[config.mk]
export PLATFORM = asap7
export DESIGN_NAME = icache_fill_ctrl
export DESIGN_NICKNAME = d
export VERILOG_FILES = /design/src/rtl/icache_fill_ctrl_pkg.sv /design/src/rtl/icache_line_buffer.sv /design/src/rtl/icache_fill_ctrl.sv
export SDC_FILE = /design/constraint.sdc
export NUM_CORES = 1
export LEC_CHECK = 0
export BUFFER_PORTS_ARGS = -buffer_cell BUFx4_ASAP7_75t_R
export CAP_MARGIN = 20
export CORE_UTILIZATION = 43
export CORNER = BC
export DETAILED_ROUTE_END_ITERATION = 7
export PLACE_DENSITY = 0.67
export SYNTH_ARGS = -nofsm -noshare
export SYNTH_HDL_FRONTEND = slang
export SYNTH_HIERARCHICAL = 1
export SYNTH_MINIMUM_KEEP_SIZE = 0
export SYNTH_SLANG_ARGS = --single-unit
[constraint.sdc]
# times in ps, capacitances in fF
create_clock -name clk -period 259 [get_ports clk]
set_input_delay 38.85 -clock clk [delete_from_list [all_inputs] [get_ports clk]]
set_output_delay 38.85 -clock clk [all_outputs]
set_load 2 [all_outputs]
[src/rtl/icache_fill_ctrl_pkg.sv]
// Shared types for the instruction-cache fill controller: FSM state encoding
// and default geometry with the offset/index/tag width helpers.
package rvga_types;

    typedef enum logic [1:0] {
        IDLE = 2'd0,
        MISS = 2'd1,
        FILL = 2'd2
    } fill_state_t;

    localparam int DEF_NUM_SETS       = 4;
    localparam int DEF_LINES_PER_SET  = 16;
    localparam int DEF_BEAT_WIDTH     = 64;
    localparam int DEF_BEATS_PER_LINE = 4;

    // Byte-offset bits inside one cache line.
    function automatic int off_width(input int beat_width, input int beats_per_line);
        return $clog2((beat_width * beats_per_line) / 8);
    endfunction

    function automatic int idx_width(input int lines_per_set);
        return $clog2(lines_per_set);
    endfunction

    function automatic int tag_width(input int beat_width, input int beats_per_line,
                                     input int lines_per_set);
        return 32 - off_width(beat_width, beats_per_line) - idx_width(lines_per_set);
    endfunction

endpackage

[src/rtl/icache_line_buffer.sv]
// Beat-indexed line assembly register for cache fills; beat 0 lands in the
// lowest bits and the counter wraps after the last beat of a line.
module icache_line_buffer
    import rvga_types::*;
#(
    parameter int beat_width     = DEF_BEAT_WIDTH,
    parameter int beats_per_line = DEF_BEATS_PER_LINE
) (
    input  logic                                 clk,
    input  logic                                 rst,
    input  logic                                 load,
    input  logic [beat_width-1:0]                rdata,
    output logic [beat_width*beats_per_line-1:0] line,
    output logic                                 last_beat
);

    localparam int CNT_W = $clog2(beats_per_line);

    logic [CNT_W-1:0] cnt;

    assign last_beat = (cnt == CNT_W'(beats_per_line - 1));

    always_ff @(posedge clk) begin
        if (rst) begin
            cnt  <= '0;
            line <= '0;
        end else if (load) begin
            line[int'(cnt) * beat_width +: beat_width] <= rdata;
            cnt <= last_beat ? '0 : cnt + CNT_W'(1);
        end
    end

endmodule

[src/rtl/icache_fill_ctrl.sv]
// Instruction-cache miss/fill controller: answers hits, bursts a line from pmem
// on a miss and writes it into the chosen victim way. ICACHE_INVALID_FIRST_EN
// makes an invalid way preferred over the NMRU choice as victim.
module icache_fill_ctrl
    import rvga_types::*;
#(
    parameter int  num_sets       = DEF_NUM_SETS,
    parameter int  lines_per_set  = DEF_LINES_PER_SET,
    parameter int  beat_width     = DEF_BEAT_WIDTH,
    parameter int  beats_per_line = DEF_BEATS_PER_LINE,
    localparam int OFF_W  = off_width(beat_width, beats_per_line),
    localparam int IDX_W  = idx_width(lines_per_set),
    localparam int TAG_W  = tag_width(beat_width, beats_per_line, lines_per_set),
    localparam int LINE_W = beat_width * beats_per_line
) (
    input  logic                  clk,
    input  logic                  rst,
    input  logic                  cpu_read,
    input  logic [31:0]           cpu_addr,
    output logic                  cpu_resp,
    input  logic [num_sets-1:0]   hit_vector,
    input  logic [num_sets-1:0]   valid_vector,
    input  logic [num_sets-1:0]   icache_replacement_select,
    output logic                  icache_replacement_update,
    output logic [num_sets-1:0]   mru_hit_vector,
    output logic [IDX_W-1:0]      index,
    output logic [num_sets-1:0]   way_load,
    output logic [TAG_W-1:0]      fill_tag,
    output logic [LINE_W-1:0]     fill_data,
    output logic                  pmem_read,
    output logic [31:0]           pmem_addr,
    input  logic                  pmem_resp,
    input  logic [beat_width-1:0] pmem_rdata
);

    fill_state_t state, next_state;

    logic [31-OFF_W:0]   line_addr;
    logic [num_sets-1:0] victim;
    logic [num_sets-1:0] victim_sel;
    logic                beat_load;
    logic                last_beat;
    logic [LINE_W-1:0]   line;
    logic                unused_bits;

    function automatic logic [num_sets-1:0] lowest_bit(input logic [num_sets-1:0] v);
        return v & (~v + num_sets'(1));
    endfunction

    // A broken (zero or multi-hot) NMRU choice degrades to its lowest bit, or way 0.
    always_comb begin
        victim_sel = (icache_replacement_select == '0) ? num_sets'(1)
                                                       : lowest_bit(icache_replacement_select);
`ifdef ICACHE_INVALID_FIRST_EN
        if (valid_vector != '1)
            victim_sel = lowest_bit(~valid_vector);
`endif
    end

`ifdef ICACHE_INVALID_FIRST_EN
    assign unused_bits = ^cpu_addr[OFF_W-1:0];
`else
    assign unused_bits = ^{cpu_addr[OFF_W-1:0], valid_vector};
`endif

    assign beat_load = (state == MISS) && pmem_resp;

    icache_line_buffer #(
        .beat_width     (beat_width),
        .beats_per_line (beats_per_line)
    ) u_line_buffer (
        .clk       (clk),
        .rst       (rst),
        .load      (beat_load),
        .rdata     (pmem_rdata),
        .line      (line),
        .last_beat (last_beat)
    );

    always_ff @(posedge clk) begin
        if (rst) begin
            state     <= IDLE;
            line_addr <= '0;
            victim    <= '0;
        end else begin
            state <= next_state;
            if (state == IDLE && cpu_read && hit_vector == '0) begin
                line_addr <= cpu_addr[31:OFF_W];
                victim    <= victim_sel;
            end
        end
    end

    always_comb begin
        next_state                = state;
        cpu_resp                  = 1'b0;
        icache_replacement_update = 1'b0;
        mru_hit_vector            = '0;
        index                     = line_addr[IDX_W-1:0];
        way_load                  = '0;
        fill_tag                  = '0;
        fill_data                 = '0;
        pmem_read                 = 1'b0;
        pmem_addr                 = '0;
        case (state)
            IDLE: begin
                index = cpu_addr[OFF_W +: IDX_W];
                if (cpu_read) begin
                    if (hit_vector != '0) begin
                        cpu_resp                  = 1'b1;
                        icache_replacement_update = 1'b1;
                        mru_hit_vector            = lowest_bit(hit_vector);
                    end else begin
                        next_state = MISS;
                    end
                end
            end
            MISS: begin
                pmem_read = 1'b1;
                pmem_addr = {line_addr, {OFF_W{1'b0}}};
                if (pmem_resp && last_beat)
                    next_state = FILL;
            end
            FILL: begin
                way_load                  = victim;
                fill_tag                  = line_addr[31-OFF_W:IDX_W];
                fill_data                 = line;
                icache_replacement_update = 1'b1;
                mru_hit_vector            = victim;
                next_state                = IDLE;
            end
            default: next_state = IDLE;
        endcase
    end

endmodule

# After elaboration in Yosys (flattened, before gate mapping)
# Cells that the tools add are included.
totals:
  elab_cells: 50
  latch_bits: 0
  out_inout_bits: 326
  memories: 0
  mem_bits_rw: 0
  ff_bits: 291
  mem_bits_ro: 0
  inputBits: 112
op_classes:
  n_addsub: 4
  order_cmp: 0
  n_mul: 0
  div: 0
  n_reduce_logical: 9
  eq_ne: 6
  n_bitwise: 4
  n_mux: 20
  shift: 2
op_table:
  columns: ["cell", "count"]
  rows:
  - ["256-bit bitwise mux", 1]
  - ["256-bit 2-to-1 mux", 1]
  - ["64-bit by 33-bit variable shift with 256-bit output, first input constant", 1]
  - ["64-bit by 33-bit variable part select with 256-bit output", 1]
  - ["8-bit negator with 33-bit output", 1]
  - ["32-bit 2-to-1 mux", 1]
  - ["23-bit 2-to-1 mux", 1]
  - ["4-bit 2-to-1 mux", 5]
  - ["4-bit by 1-bit adder with 4-bit output, second input constant", 2]
  - ["4-bit bitwise AND", 2]
  - ["4-bit zero test", 2]
  - ["2-bit 2-to-1 mux", 4]
  - ["4-bit inverter", 2]
  - ["4-bit case mux with 2 select lines", 1]
  - ["2-bit == test, second input constant", 2]
  - ["1-bit logical AND", 4]
  - ["1-bit 2-to-1 mux", 4]
  - ["2-bit inequality test, second input constant", 2]
  - ["2-bit case mux with 2 select lines", 1]
  - ["4-bit nonzero test", 1]
  - ["3-bit AND reduction", 1]
  - ["2-bit by 1-bit adder with 2-bit output, second input constant", 1]
  - ["2-bit by 1-bit == test with 1-bit output, second input constant", 1]
  - ["2-bit zero test", 1]
  - ["other kinds (2)", 2]

# Logic depth before layout (Yosys ltp)
# Gate-level depths: netlist (run 1).
depth:
  ltp_word: 6
  mapped_depth: 8
  ltp_nobuf: 5

# Modules after synthesis
# Netlist (run 1), hierarchy kept.
modules_own_cells:
  columns: ["mod", "seq_area_each_um2", "instances", "area_per_inst_um2", "cells_each"]
  rows:
  - ["icache_line_buffer", 75.233, 1, 180.777, 1502]
  - ["icache_fill_ctrl", 9.623, 1, 54.573, 534]

# Least setup slack after synthesis (run 1)
# No wires, ideal clock.
synth_path:
  path_type: "flip-flop to flip-flop"
  startpoint: "register state[0]"
  endpoint: "register u_line_buffer.line[134]"
  arrival_ps: 190.2
  setup_ps: 14.3
  path_slack_ps: 54.4
  path_buffers: 3
  period_less_slack_ps: 204.6
  path_stages_with_launch: 9
  required_time_ps: 244.7
  cell_sequence: "DFFHQNx1 -> BUFx2 -> INVx1 -> AND3x1 -> NAND2x1 -> BUFx3 -> BUFx3 -> OR4x1 -> OAI21x1"
synth_between:
  elab_chain_cells: 2
synth_lines:
  columns: ["element", "line", "text"]
  rows:
  - ["start: declaration", "icache_fill_ctrl.sv:36", "fill_state_t state, next_state;"]
  - ["start signal: assignment", "icache_fill_ctrl.sv:86", "state <= next_state;"]
  - ["2-bit by 1-bit == test with 1-bit output", "icache_fill_ctrl.sv:66", "assign beat_load = (state == MISS) && pmem_resp;"]
  - ["1-bit logical AND", "icache_fill_ctrl.sv:66", null]
  - ["via beat_load", "icache_fill_ctrl.sv:41", "logic beat_load;"]
  - ["end signal: indexed assignment", "icache_line_buffer.sv:28", "line[int'(cnt) * beat_width +: beat_width] <= rdata;"]
  - ["end: declaration", "icache_line_buffer.sv:13", "output logic [beat_width*beats_per_line-1:0] line,"]
# The timed path passes the listed nets, and every way through them passes these cells.
# A chain may end at the register's enable or synchronous reset.

# Worst setup path after layout (run 1)
layout_path:
  startpoint: "register state[1]"
  endpoint: "output fill_data[19]"
layout_between:
  elab_chain_cells: 2
layout_lines:
  columns: ["element", "line", "text"]
  rows:
  - ["2-bit == test", "icache_fill_ctrl.sv:105", "case (state)"]
  - ["256-bit 2-to-1 mux", "icache_fill_ctrl.sv:105", null]
  - ["end: declaration", "icache_fill_ctrl.sv:29", "output logic [LINE_W-1:0] fill_data,"]
# Every way passes these cells.

==> results of run 1 <==
-- cells by family after synthesis --
family / synth area share
other: 0.000186
flip-flops: 0.361
AND/OR/NAND/NOR: 0.341
AO/OA/AOI/OAI: 0.153
buffers and inverters: 0.145
-- state kept, by name, indices dropped and copies added (netlist names) --
name	count
line_addr	27
state	2
u_line_buffer/cnt	2
u_line_buffer/line	256
victim	4
-- area by class of cell --
cell class                      count  area [sq um]
Clock buffer                       26          6.93
Tap cell                          172          5.02
Timing Repair inverter              1        0.0583
Tie cell                            5         0.219
Sequential cell                   291          84.9
Inverter                          336          14.8
Clock inverter                      3         0.248
Timing Repair Buffer              582          65.4
Fill cell                        2833           247
Multi-Input combinational cell   1184           117
-- per-layer routing --
layer / share of wire / GRT usage
M2: 0.40 / 0.281
M3: 0.46 / 0.226
M4: 0.10 / 0.0315
M5: 0.040 / 0.0299
M6: 0 / 0
M7: 0 / 0
-- per-stage QoR --
stage               cell area, sq um  setup TNS [ps]  power (W)  hold slack, ps
global placement                 272               0    0.00199            43.7
global route                     294           -1933    0.00341           0.952
floorplan                        236               0    0.00191            42.4
finish                           294            -258    0.00334            1.64
detailed placement               272               0    0.00199            44.6
CTS                              291            -151    0.00335          0.0375
-- critical path, cell delays in order (launching register included) --
cell	delay (ps)
DFFHQNx2_ASAP7_75t_R	55
INVx5_ASAP7_75t_R	19
BUFx12f_ASAP7_75t_R	20
BUFx16f_ASAP7_75t_R	19
AND3x1_ASAP7_75t_R	20
BUFx4f_ASAP7_75t_R	14
-- synth_stat cells --
master                instances  area (sq um)
OAI21x1_ASAP7_75t_R         159          18.5
NAND2x1_ASAP7_75t_R           7         0.612
OA21x2_ASAP7_75t_R           68          6.94
DFFHQNx1_ASAP7_75t_R        291          84.9
NAND3x2_ASAP7_75t_R           1         0.292
OA211x2_ASAP7_75t_R          28          3.27
AO21x1_ASAP7_75t_R           38          3.32
AND2x2_ASAP7_75t_R           60          5.25
INVx1_ASAP7_75t_R           332          14.5
BUFx12f_ASAP7_75t_R           8          2.10
NAND2x2_ASAP7_75t_R           1         0.146
AND3x1_ASAP7_75t_R          262          22.9
BUFx4f_ASAP7_75t_R            2         0.233
AO32x1_ASAP7_75t_R            2         0.233
AOI21x1_ASAP7_75t_R           6         0.700
OR2x2_ASAP7_75t_R           131          11.5
OR4x1_ASAP7_75t_R            67          6.84
AND4x1_ASAP7_75t_R            1         0.102
OR5x1_ASAP7_75t_R            65          7.58
OR2x6_ASAP7_75t_R             1         0.175
NOR2x1_ASAP7_75t_R          184          16.1
OAI22x1_ASAP7_75t_R           1         0.146
BUFx2_ASAP7_75t_R           158          11.5
BUFx6f_ASAP7_75t_R           11          1.60
AND3x4_ASAP7_75t_R            1         0.204
AND5x1_ASAP7_75t_R           64          7.46
OR3x1_ASAP7_75t_R             2         0.175
AND2x4_ASAP7_75t_R            6         0.875
BUFx3_ASAP7_75t_R            45          3.94
INVx2_ASAP7_75t_R             4         0.233
AO21x2_ASAP7_75t_R           29          2.96
TIELOx1_ASAP7_75t_R           1        0.0437
-- worst max-delay path by stage --
stage                                         end
after floorplan           u_line_buffer/line[134]
after global placement    u_line_buffer/line[214]
after detailed placement  u_line_buffer/line[211]
after CTS                       mru_hit_vector[0]
after global routing                fill_data[19]
final                               fill_data[19]
-- what timing repair did --
item / 4_1_cts / 5_1_grt
endpoints found under the setup margin: 291 / 360
cloned: 18 / 7
setup buffers: 13 / 6
gates resized for setup: 121 / 58
hold buffers: 61 / 1
pin swaps: 36 / 27
endpoints found under the hold margin: 60 / 1
-- power by group through the flow --
stage | registers (W) | clock network, W | logic (W)
detailed placement | 0.00177 | 0 | 0.000220
CTS | 0.00171 | 0.00139 | 0.000250
floorplan | 0.00177 | 0 | 0.000141
global route | 0.00171 | 0.00143 | 0.000265
global placement | 0.00177 | 0 | 0.000219
finish | 0.00171 | 0.00138 | 0.000256
==> results.yml, run 1 <==
drt:
  m4_wirelength_um: 664
  drt.antenna.violating_nets: 0
  drt_iter0_markers: 413
  post_drt_wl_per_cell_um: 2.55
  wl_m3_um: 3070
  wirelength_um: 6640
  drc: 0
  m2Wirelength_um: 2640
  detailroute.via_count: 19200
  viasPerCell: 7.40
  drt_pass1_iterations: 4
floorplanning:
  design.die.area_sq_um: 645
  start_util: 0.434
  core_area_sq_um: 542
  pin_count: 438
  dieHeight_um: 25.4
  number_of_rows_created_at_floorplan: 86
  die_x_um: 25.4
placement:
  port_buffers: 423
  place.gp.congestion: 0.574
  post-place-cells: 2470
  place_hpwl_um: 4330
  detailedPlace.worstSlack_ps: 21.6
critical_path:
  worst_r2r_endpoint: "u_line_buffer/line[11]"
  worstSetupEndpointType: "primary output"
  r2r_path_start: "state[0]"
  critical_path_class: "register to primary output"
  worst-r2r-setup-slack_ps: 5
  cp_max_fo: 9
  reg2reg_depth: 7
  required_ps: 220
  worst_ep_arrival_time_ps: 226
  critical_path.startpoint_type: "register"
  worst_setup_startpoint: "state[1]"
hold_path:
  worstHoldPathCells: 4
  worst_hold_path_type: "primary input to register"
  hp-start: "icache_replacement_select[1]"
  hold-path-endpoint: "victim[1]"
timing:
  final_critical_path_setup_slack_ps: -6.15
  setup_repair_after_global_routing_missed_its_margin: "true"
  max_fclk_mhz: 3770
  timing_hold_violations_final: 0
  finalSetupViolCount: 117
  timing.slew.headroom: 0.378
  transition_time_at_the_pin_with_the_least_slew_margin_ps: 199
  fin_crit_sh: 1.02
  fin_worst_skew_ps: 6.92
  max_slew_violation_count: 0
  post-route-min-period_ps: 265
synthesis:
  synthesis.area_sq_um: 235
  synth_area_per_cell_sq_um: 0.116
  synth_seq_cells: 291
  synth.yosys.warnings: 33
  synth.distinct_cells: 32
  syn-instance-count: 2036
  synth_seq_area_share: 0.361
cells_and_area:
  diodes: 0
  final_layout_size_suffix_gt1_frac: 0.394
  areaGrowthSynthToFinish_pct: 25.1
  layoutNonFillerInstCount: 2600
  layout_commonest_cell: "INVx1_ASAP7_75t_R"
  number_of_nets_in_the_finished_design: 2530
  final_cell_mix: "330 x INVx1_ASAP7_75t_R, 320 x BUFx4_ASAP7_75t_R, 287 x DFFHQNx1_ASAP7_75t_R"
  fin_util: 0.544
power_and_ir_drop:
  switching_share: 0.230
  p_per_area_mw_per_mm2: 11400
  power.combinational.fraction: 0.076
  share_clk_of_total_power: 0.411
  ir_drop_mv: 5.55
  cellLeakagePower_nw: 218
  sequential_power_share: 0.512
  total_switching_power_w: 0.000769
  cellInternalPower_w: 0.00257
global_route:
  grt_pass1_vias: 17500
  grt_first_pass_wirelength_um: 9700
  grt_start_max_net_pins: 115
  gr-usage-all-layers: 0.116
  global_route.overflow_total: 0
clocking:
  cts_buffer_depth: 3
  cts.htree.levels: 1
  cts-buffers-inserted: 17
  cts_sinks: 291
  worst_path_clk_slew_ps: 15
  clockRootBuffer: "BUFx8_ASAP7_75t_R"
  skew_pair_late_insertion_delay_ps: 66
  clock_tree_from_tritoncts: "done"
outcome:
  outcome: "finished, violations left"
  failed_checks: "negative setup slack"
job:
  max-cap-violations: 0
Note: power is estimated with default switching activity, not from simulation.
==> run 2, diff against run 1 <==
--- a/config.mk
+++ b/config.mk
@@ -11,6 +11,7 @@
 export CORNER = BC
 export DETAILED_ROUTE_END_ITERATION = 7
 export PLACE_DENSITY = 0.67
+export RECOVER_POWER = 50
 export SYNTH_ARGS = -nofsm -noshare
 export SYNTH_HDL_FRONTEND = slang
 export SYNTH_HIERARCHICAL = 1
==> run 2 against run 1 <==
Effect of this change:
- the run still ends with negative setup slack unresolved
- wire length increased by 0.21%
- largest cell class unchanged
- sequential cell count unchanged
- global-route usage unchanged
- clock power about the same
- setup slack got worse by 0.18 ps
- largest power group unchanged
- critical path type unchanged
- register-to-register slack about the same
- design area about the same
- clock skew decreased by 0.65 ps
- critical path depth unchanged
- clock-buffer cell count unchanged
- maximum frequency about the same
- sequential share of layout area about the same
==> results.yml, run 2 (same netlist as run 1, synthesis figures left out) <==
placement:
  post-place-cells: 2470
  place_hpwl_um: 4330
  place.gp.congestion: 0.574
  detailedPlace.worstSlack_ps: 21.6
  port_buffers: 423
floorplanning:
  pin_count: 438
  die_x_um: 25.4
  dieHeight_um: 25.4
  number_of_rows_created_at_floorplan: 86
  design.die.area_sq_um: 645
  start_util: 0.434
  core_area_sq_um: 542
timing:
  setup_repair_after_global_routing_missed_its_margin: "true"
  fin_crit_sh: 1.02
  post-route-min-period_ps: 265
  final_critical_path_setup_slack_ps: -6.33
  max_slew_violation_count: 0
  timing.slew.headroom: 0.349
  fin_worst_skew_ps: 6.27
  max_fclk_mhz: 3770
  transition_time_at_the_pin_with_the_least_slew_margin_ps: 208
  finalSetupViolCount: 121
  timing_hold_violations_final: 0
power_and_ir_drop:
  final_power_w: 0.00335
  total_switching_power_w: 0.000771
  share_clk_of_total_power: 0.412
  ir_drop_mv: 5.59
  cellInternalPower_w: 0.00257
  switching_share: 0.230
  sequential_power_share: 0.512
  p_per_area_mw_per_mm2: 11400
  power.combinational.fraction: 0.076
  cellLeakagePower_nw: 218
clocking:
  cts.htree.levels: 1
  skew_pair_late_insertion_delay_ps: 66
  worst_path_clk_slew_ps: 15
  cts_buffer_depth: 3
  cts-buffers-inserted: 17
  clockRootBuffer: "BUFx8_ASAP7_75t_R"
  clock_tree_from_tritoncts: "done"
  cts_sinks: 291
cells_and_area:
  largest_register_ff_count: 256
  layout_commonest_cell: "INVx1_ASAP7_75t_R"
  final_layout_size_suffix_gt1_frac: 0.394
  final_cell_mix: "330 x INVx1_ASAP7_75t_R, 320 x BUFx4_ASAP7_75t_R, 287 x DFFHQNx1_ASAP7_75t_R"
  areaGrowthSynthToFinish_pct: 25.1
  layout_top_registers: "u_line_buffer/line x256, line_addr x27, victim x4"
  max_flop_register: "u_line_buffer/line"
  number_of_nets_in_the_finished_design: 2530
  layoutNonFillerInstCount: 2600
  diodes: 0
drt:
  viasPerCell: 7.39
  drt_iter0_markers: 403
  post_drt_wl_per_cell_um: 2.56
  wirelength_um: 6660
  m2Wirelength_um: 2650
  drt_pass1_iterations: 4
  drt.antenna.violating_nets: 0
  m4_wirelength_um: 666
  drc: 0
  wl_m3_um: 3080
  detailroute.via_count: 19200
critical_path:
  worst_setup_startpoint: "state[1]"
  cp_max_fo: 9
  worst_r2r_endpoint: "u_line_buffer/line[11]"
  worst_ep_arrival_time_ps: 226
  worstSetupEndpointType: "primary output"
  worstPathCellList: "INVx5 -> BUFx12f -> BUFx16f -> AND3x1 -> BUFx4f"
  r2r_path_start: "state[0]"
  cp.buffers_inverters: 4
  reg2reg_depth: 7
  crit_path_top_delay_cell: "DFFHQNx2_ASAP7_75t_R"
  cp_top_family: "buffers and inverters"
  cp_slowest_stage_delay_ps: 55
  required_ps: 220
  critical_path_class: "register to primary output"
  worst-r2r-setup-slack_ps: 5
  critical_path.startpoint_type: "register"
global_route:
  global_route.overflow_total: 0
  grt_pass1_vias: 17500
  grt_first_pass_wirelength_um: 9700
  gr-usage-all-layers: 0.116
  grt_start_max_net_pins: 115
job:
  max-cap-violations: 0
outcome:
  outcome: "finished, violations left"
  failed_checks: "negative setup slack"
hold_path:
  worstHoldPathCells: 4
  hold-path-endpoint: "u_line_buffer/line[136]"
  worst_hold_path_type: "primary input to register"
  hp-start: "pmem_rdata[8]"
run 2: how the worst max path moves through the flow:
| stage | end | cells past startpoint | slack (ps) |
|---|---|---|---|
| final | fill_data[19] | 5 | -6 |
| after global placement | u_line_buffer/line[214] | 6 | 24 |
| after CTS | mru_hit_vector[0] | 5 | -9 |
| after floorplan | u_line_buffer/line[134] | 8 | 54 |
| after global routing | fill_data[19] | 5 | -14 |
| after detailed placement | u_line_buffer/line[211] | 6 | 22 |
run 2: timing repair:
action / CTS / global route
setup buffers: 13 / 6
resized for setup: 121 / 58
hold buffers: 61 / 1
pin swaps: 36 / 27
gates cloned: 18 / 7
endpoints found under the setup margin: 291 / 360
endpoints found under the hold margin: 60 / 1
run 2: cell type report:
cell class	count	area, sq um
clock buffers	26	6.93
inverters	336	14.8
well taps	172	5.02
multi-input cells	1184	117
clock inverters	3	0.248
fillers	2833	247
flip-flops and latches	291	84.9
repair inverters	1	0.0583
repair buffers	582	65.3
tie cells	5	0.219
run 2: per-stage QoR:
stage | cell area (sq um) | utilization | hold WS, ps | setup TNS (ps)
after floorplan | 236 | - | 42.4 | 0
final | 294 | 0.543 | 2.92 | -272
after CTS | 291 | 0.538 | 0.0375 | -151
after global routing | 294 | 0.543 | 0.952 | -1932
after detailed placement | 272 | 0.503 | 44.6 | 0
after global placement | 272 | 0.503 | 43.7 | 0
run 2: power groups by stage:
stage	registers, W	clock network [W]	logic, W
after floorplan	0.00177	0	0.000141
after global placement	0.00177	0	0.000219
after detailed placement	0.00177	0	0.000220
after CTS	0.00171	0.00139	0.000250
after global routing	0.00171	0.00143	0.000265
final	0.00171	0.00138	0.000256
run 2: layer usage:
metal	part of all wire	vias up	track usage
M1	-	7466	-
M5	0.039	0	0.0299
M6	0	0	0
M7	0	-	0
M2	0.40	10200	0.281
M4	0.10	257	0.0315
M3	0.46	1270	0.226
run 2: tightest hold or removal path, cell delays in order:
cell,delay (ps)
BUFx4_ASAP7_75t_R,17
INVx1_ASAP7_75t_R,7
OR4x1_ASAP7_75t_R,13
OAI21x1_ASAP7_75t_R,5
==> run 3, diff against run 2 <==
==> constraint.sdc (replaced) <==
# times in ps, capacitances in fF
create_clock -name clk -period 259 [get_ports clk]
set_input_delay 12.95 -clock clk [delete_from_list [all_inputs] [get_ports clk]]
set_output_delay 12.95 -clock clk [all_outputs]
set_load 2 [all_outputs]
==> run 3 against run 2 <==
Effect of this change:
- the run now ends clean
- sequential share of layout area is 0.59 points lower
- clock power is 5% lower
- hold slack worse by 0.25 ps
- sequential power hardly changed
- register-to-register slack better by 4 ps
- combinational power is 21% higher
- wire length is 2.6% lower
- power is 0.50% lower
- critical endpoint is now pmem_addr[13]
- largest cell class unchanged
- highest routed layer unchanged
==> results.yml, run 3 (same netlist as run 1, synthesis figures left out) <==
outcome:
  outcome: "complete, no violations"
critical_path:
  worst-r2r-setup-slack_ps: 8
  crit_path_top_delay_cell: "NAND2x2_ASAP7_75t_R"
  cp_max_fo: 28
  required_ps: 246
  critical_path.startpoint_type: "register"
  cp_slowest_stage_delay_ps: 44
  worstPathCellList: "BUFx6f -> BUFx6f -> NAND2x2 -> NOR2x1 -> BUFx4"
  r2r_path_start: "state[0]"
  worst_r2r_endpoint: "u_line_buffer/line[212]"
  critical_path_class: "register to primary output"
  worstSetupEndpointType: "primary output"
  crit_path_frequent_cell: "BUFx6f_ASAP7_75t_R"
  worst_ep_arrival_time_ps: 244
  reg2reg_depth: 6
cells_and_area:
  max_flop_register: "u_line_buffer/line"
  number_of_nets_in_the_finished_design: 2711
  final_layout_size_suffix_gt1_frac: 0.434
  largest_register_ff_count: 256
  diodes: 0
  sequential_cell_area_sq_um: 84.9
  areaGrowthSynthToFinish_pct: 27.7
  final_cell_mix: "421 x BUFx4_ASAP7_75t_R, 331 x INVx1_ASAP7_75t_R, 289 x DFFHQNx1_ASAP7_75t_R"
  layout_commonest_cell: "BUFx4_ASAP7_75t_R"
  fill_cells: 2845
  layout_top_registers: "u_line_buffer/line x256, line_addr x27, victim x4"
  multiInputGateArea_sq_um: 117
floorplanning:
  pin_count: 438
  core_area_sq_um: 542
  die_x_um: 25.4
  design.die.area_sq_um: 645
  dieHeight_um: 25.4
  number_of_rows_created_at_floorplan: 86
  start_util: 0.434
power_and_ir_drop:
  p_per_area_mw_per_mm2: 11100
  cellLeakagePower_nw: 210
  ir_drop_mv: 6.45
  final_power_w: 0.00333
global_route:
  gr-usage-all-layers: 0.115
  grt_pass1_vias: 18400
  grt_start_max_net_pins: 129
  globalRoutem2Util: 0.278
  m3_usage: 0.228
  grt_first_pass_wirelength_um: 9810
  global_route.overflow_total: 0
  globalRoute.busiestLayer: "M2"
  grt_util_m4: 0.0290
clocking:
  clock_tree_from_tritoncts: "done"
  cts_sinks: 291
  skew_pair_late_insertion_delay_ps: 68
  cts-buffers-inserted: 17
  clockRootBuffer: "BUFx8_ASAP7_75t_R"
  cts.htree.levels: 1
  cts_buffer_depth: 3
  worst_path_clk_slew_ps: 15
timing:
  transition_time_at_the_pin_with_the_least_slew_margin_ps: 207
  setup_repair_after_global_routing_missed_its_margin: "true"
  timing.hold.ws_ps: 2.67
  post-route-min-period_ps: 257
  timing_hold_violations_final: 0
  setup_tns_ps: 0
  finalSetupViolCount: 0
  fin_crit_sh: 0.991
  max_slew_violation_count: 0
  timing.slew.headroom: 0.352
  max_fclk_mhz: 3900
  fin_worst_skew_ps: 6.97
drt:
  drt_iter0_markers: 453
  viasPerCell: 7.14
  drt.antenna.violating_nets: 0
  drc: 0
  drt_pass1_iterations: 5
  detailroute.via_count: 19900
  post_drt_wl_per_cell_um: 2.33
  wirelength_um: 6480
hold_path:
  worstHoldPathCells: 4
  hp-start: "rst"
  worst_hold_path_type: "primary input to register"
  hold-path-endpoint: "u_line_buffer/cnt[1]"
job:
  max-cap-violations: 0
placement:
  port_buffers: 423
  place.gp.congestion: 0.567
  place_hpwl_um: 4280
run 3: cell count changes in the layout (fill, tap and decap cells not counted), moves of 3 or more:
cell / previous run / this run
BUFx4_ASAP7_75t_R: 320 / 421
BUFx4f_ASAP7_75t_R: 104 / 4
BUFx6f_ASAP7_75t_R: 36 / 26
BUFx8_ASAP7_75t_R: 7 / 3
BUFx10_ASAP7_75t_R: 5 / 2
BUFx12f_ASAP7_75t_R: 13 / 3
BUFx16f_ASAP7_75t_R: 21 / 15
BUFx2_ASAP7_75t_R: 67 / 283
BUFx12_ASAP7_75t_R: 3 / 0
run 3: layout make-up:
class | instances | area share
Multi-Input combinational cell | 1184 | 0.388
Sequential cell | 291 | 0.283
Timing Repair Buffer | 764 | 0.239
Inverter | 336 | 0.0502
Clock buffer | 24 | 0.0198
Tap cell | 172 | 0.0167
Clock inverter | 6 | 0.00296
Tie cell | 5 | 0.000728
run 3: routing by layer:
layer	share of wire	routed length, um
M7	0	0
M6	0	0
M5	0.036	233
M4	0.10	658
M3	0.47	3020
M2	0.40	2570
run 3: per-stage QoR:
| stage | setup slack (ps) | utilization | area (sq um) | instances |
|---|---|---|---|---|
| final | 2.41 | 0.555 | 300 | 2782 |
| after global routing | -4.65 | 0.555 | 300 | 2782 |
| after CTS | 0.485 | 0.552 | 299 | 2777 |
| after detailed placement | 20.8 | 0.501 | 272 | 2468 |
| after global placement | 23.4 | 0.501 | 272 | 2468 |
| after floorplan | 54.4 | - | 236 | 2040 |
run 3: worst max path at each step:
stage,startpoint,endpoint,cells past startpoint
2_1_floorplan,state[0],u_line_buffer/line[134],8
3_3_place_gp,state[0],u_line_buffer/line[212],6
3_5_place_dp,state[0],u_line_buffer/line[213],6
4_1_cts,state[1],fill_data[138],5
5_1_grt,state[1],pmem_addr[13],5
6_report,state[1],pmem_addr[13],5
run 3: what timing repair did:
action | in CTS | in global routing
gates cloned | 0 | 2
pin swaps | 1 | 23
endpoints found under the setup margin | 206 | 217
gates resized for setup | 17 | 18
endpoints found under the hold margin | 291 | 1
hold buffers | 276 | 1
setup buffers | 3 | 2
run 3: worst max-delay path: cells and delay by family (launching register included):
kind,cells,cell delay [ps]
and+or+nand+nor,2,64
buffers and inverters,3,58
DFF,1,41
run 3: where the power goes:
group / switching [W] / total, W / internal (W)
Sequential: 0.00000846 / 0.00171 / 0.00170
Combinational: 0.000157 / 0.000311 / 0.000154
Clock: 0.000652 / 0.00131 / 0.000655
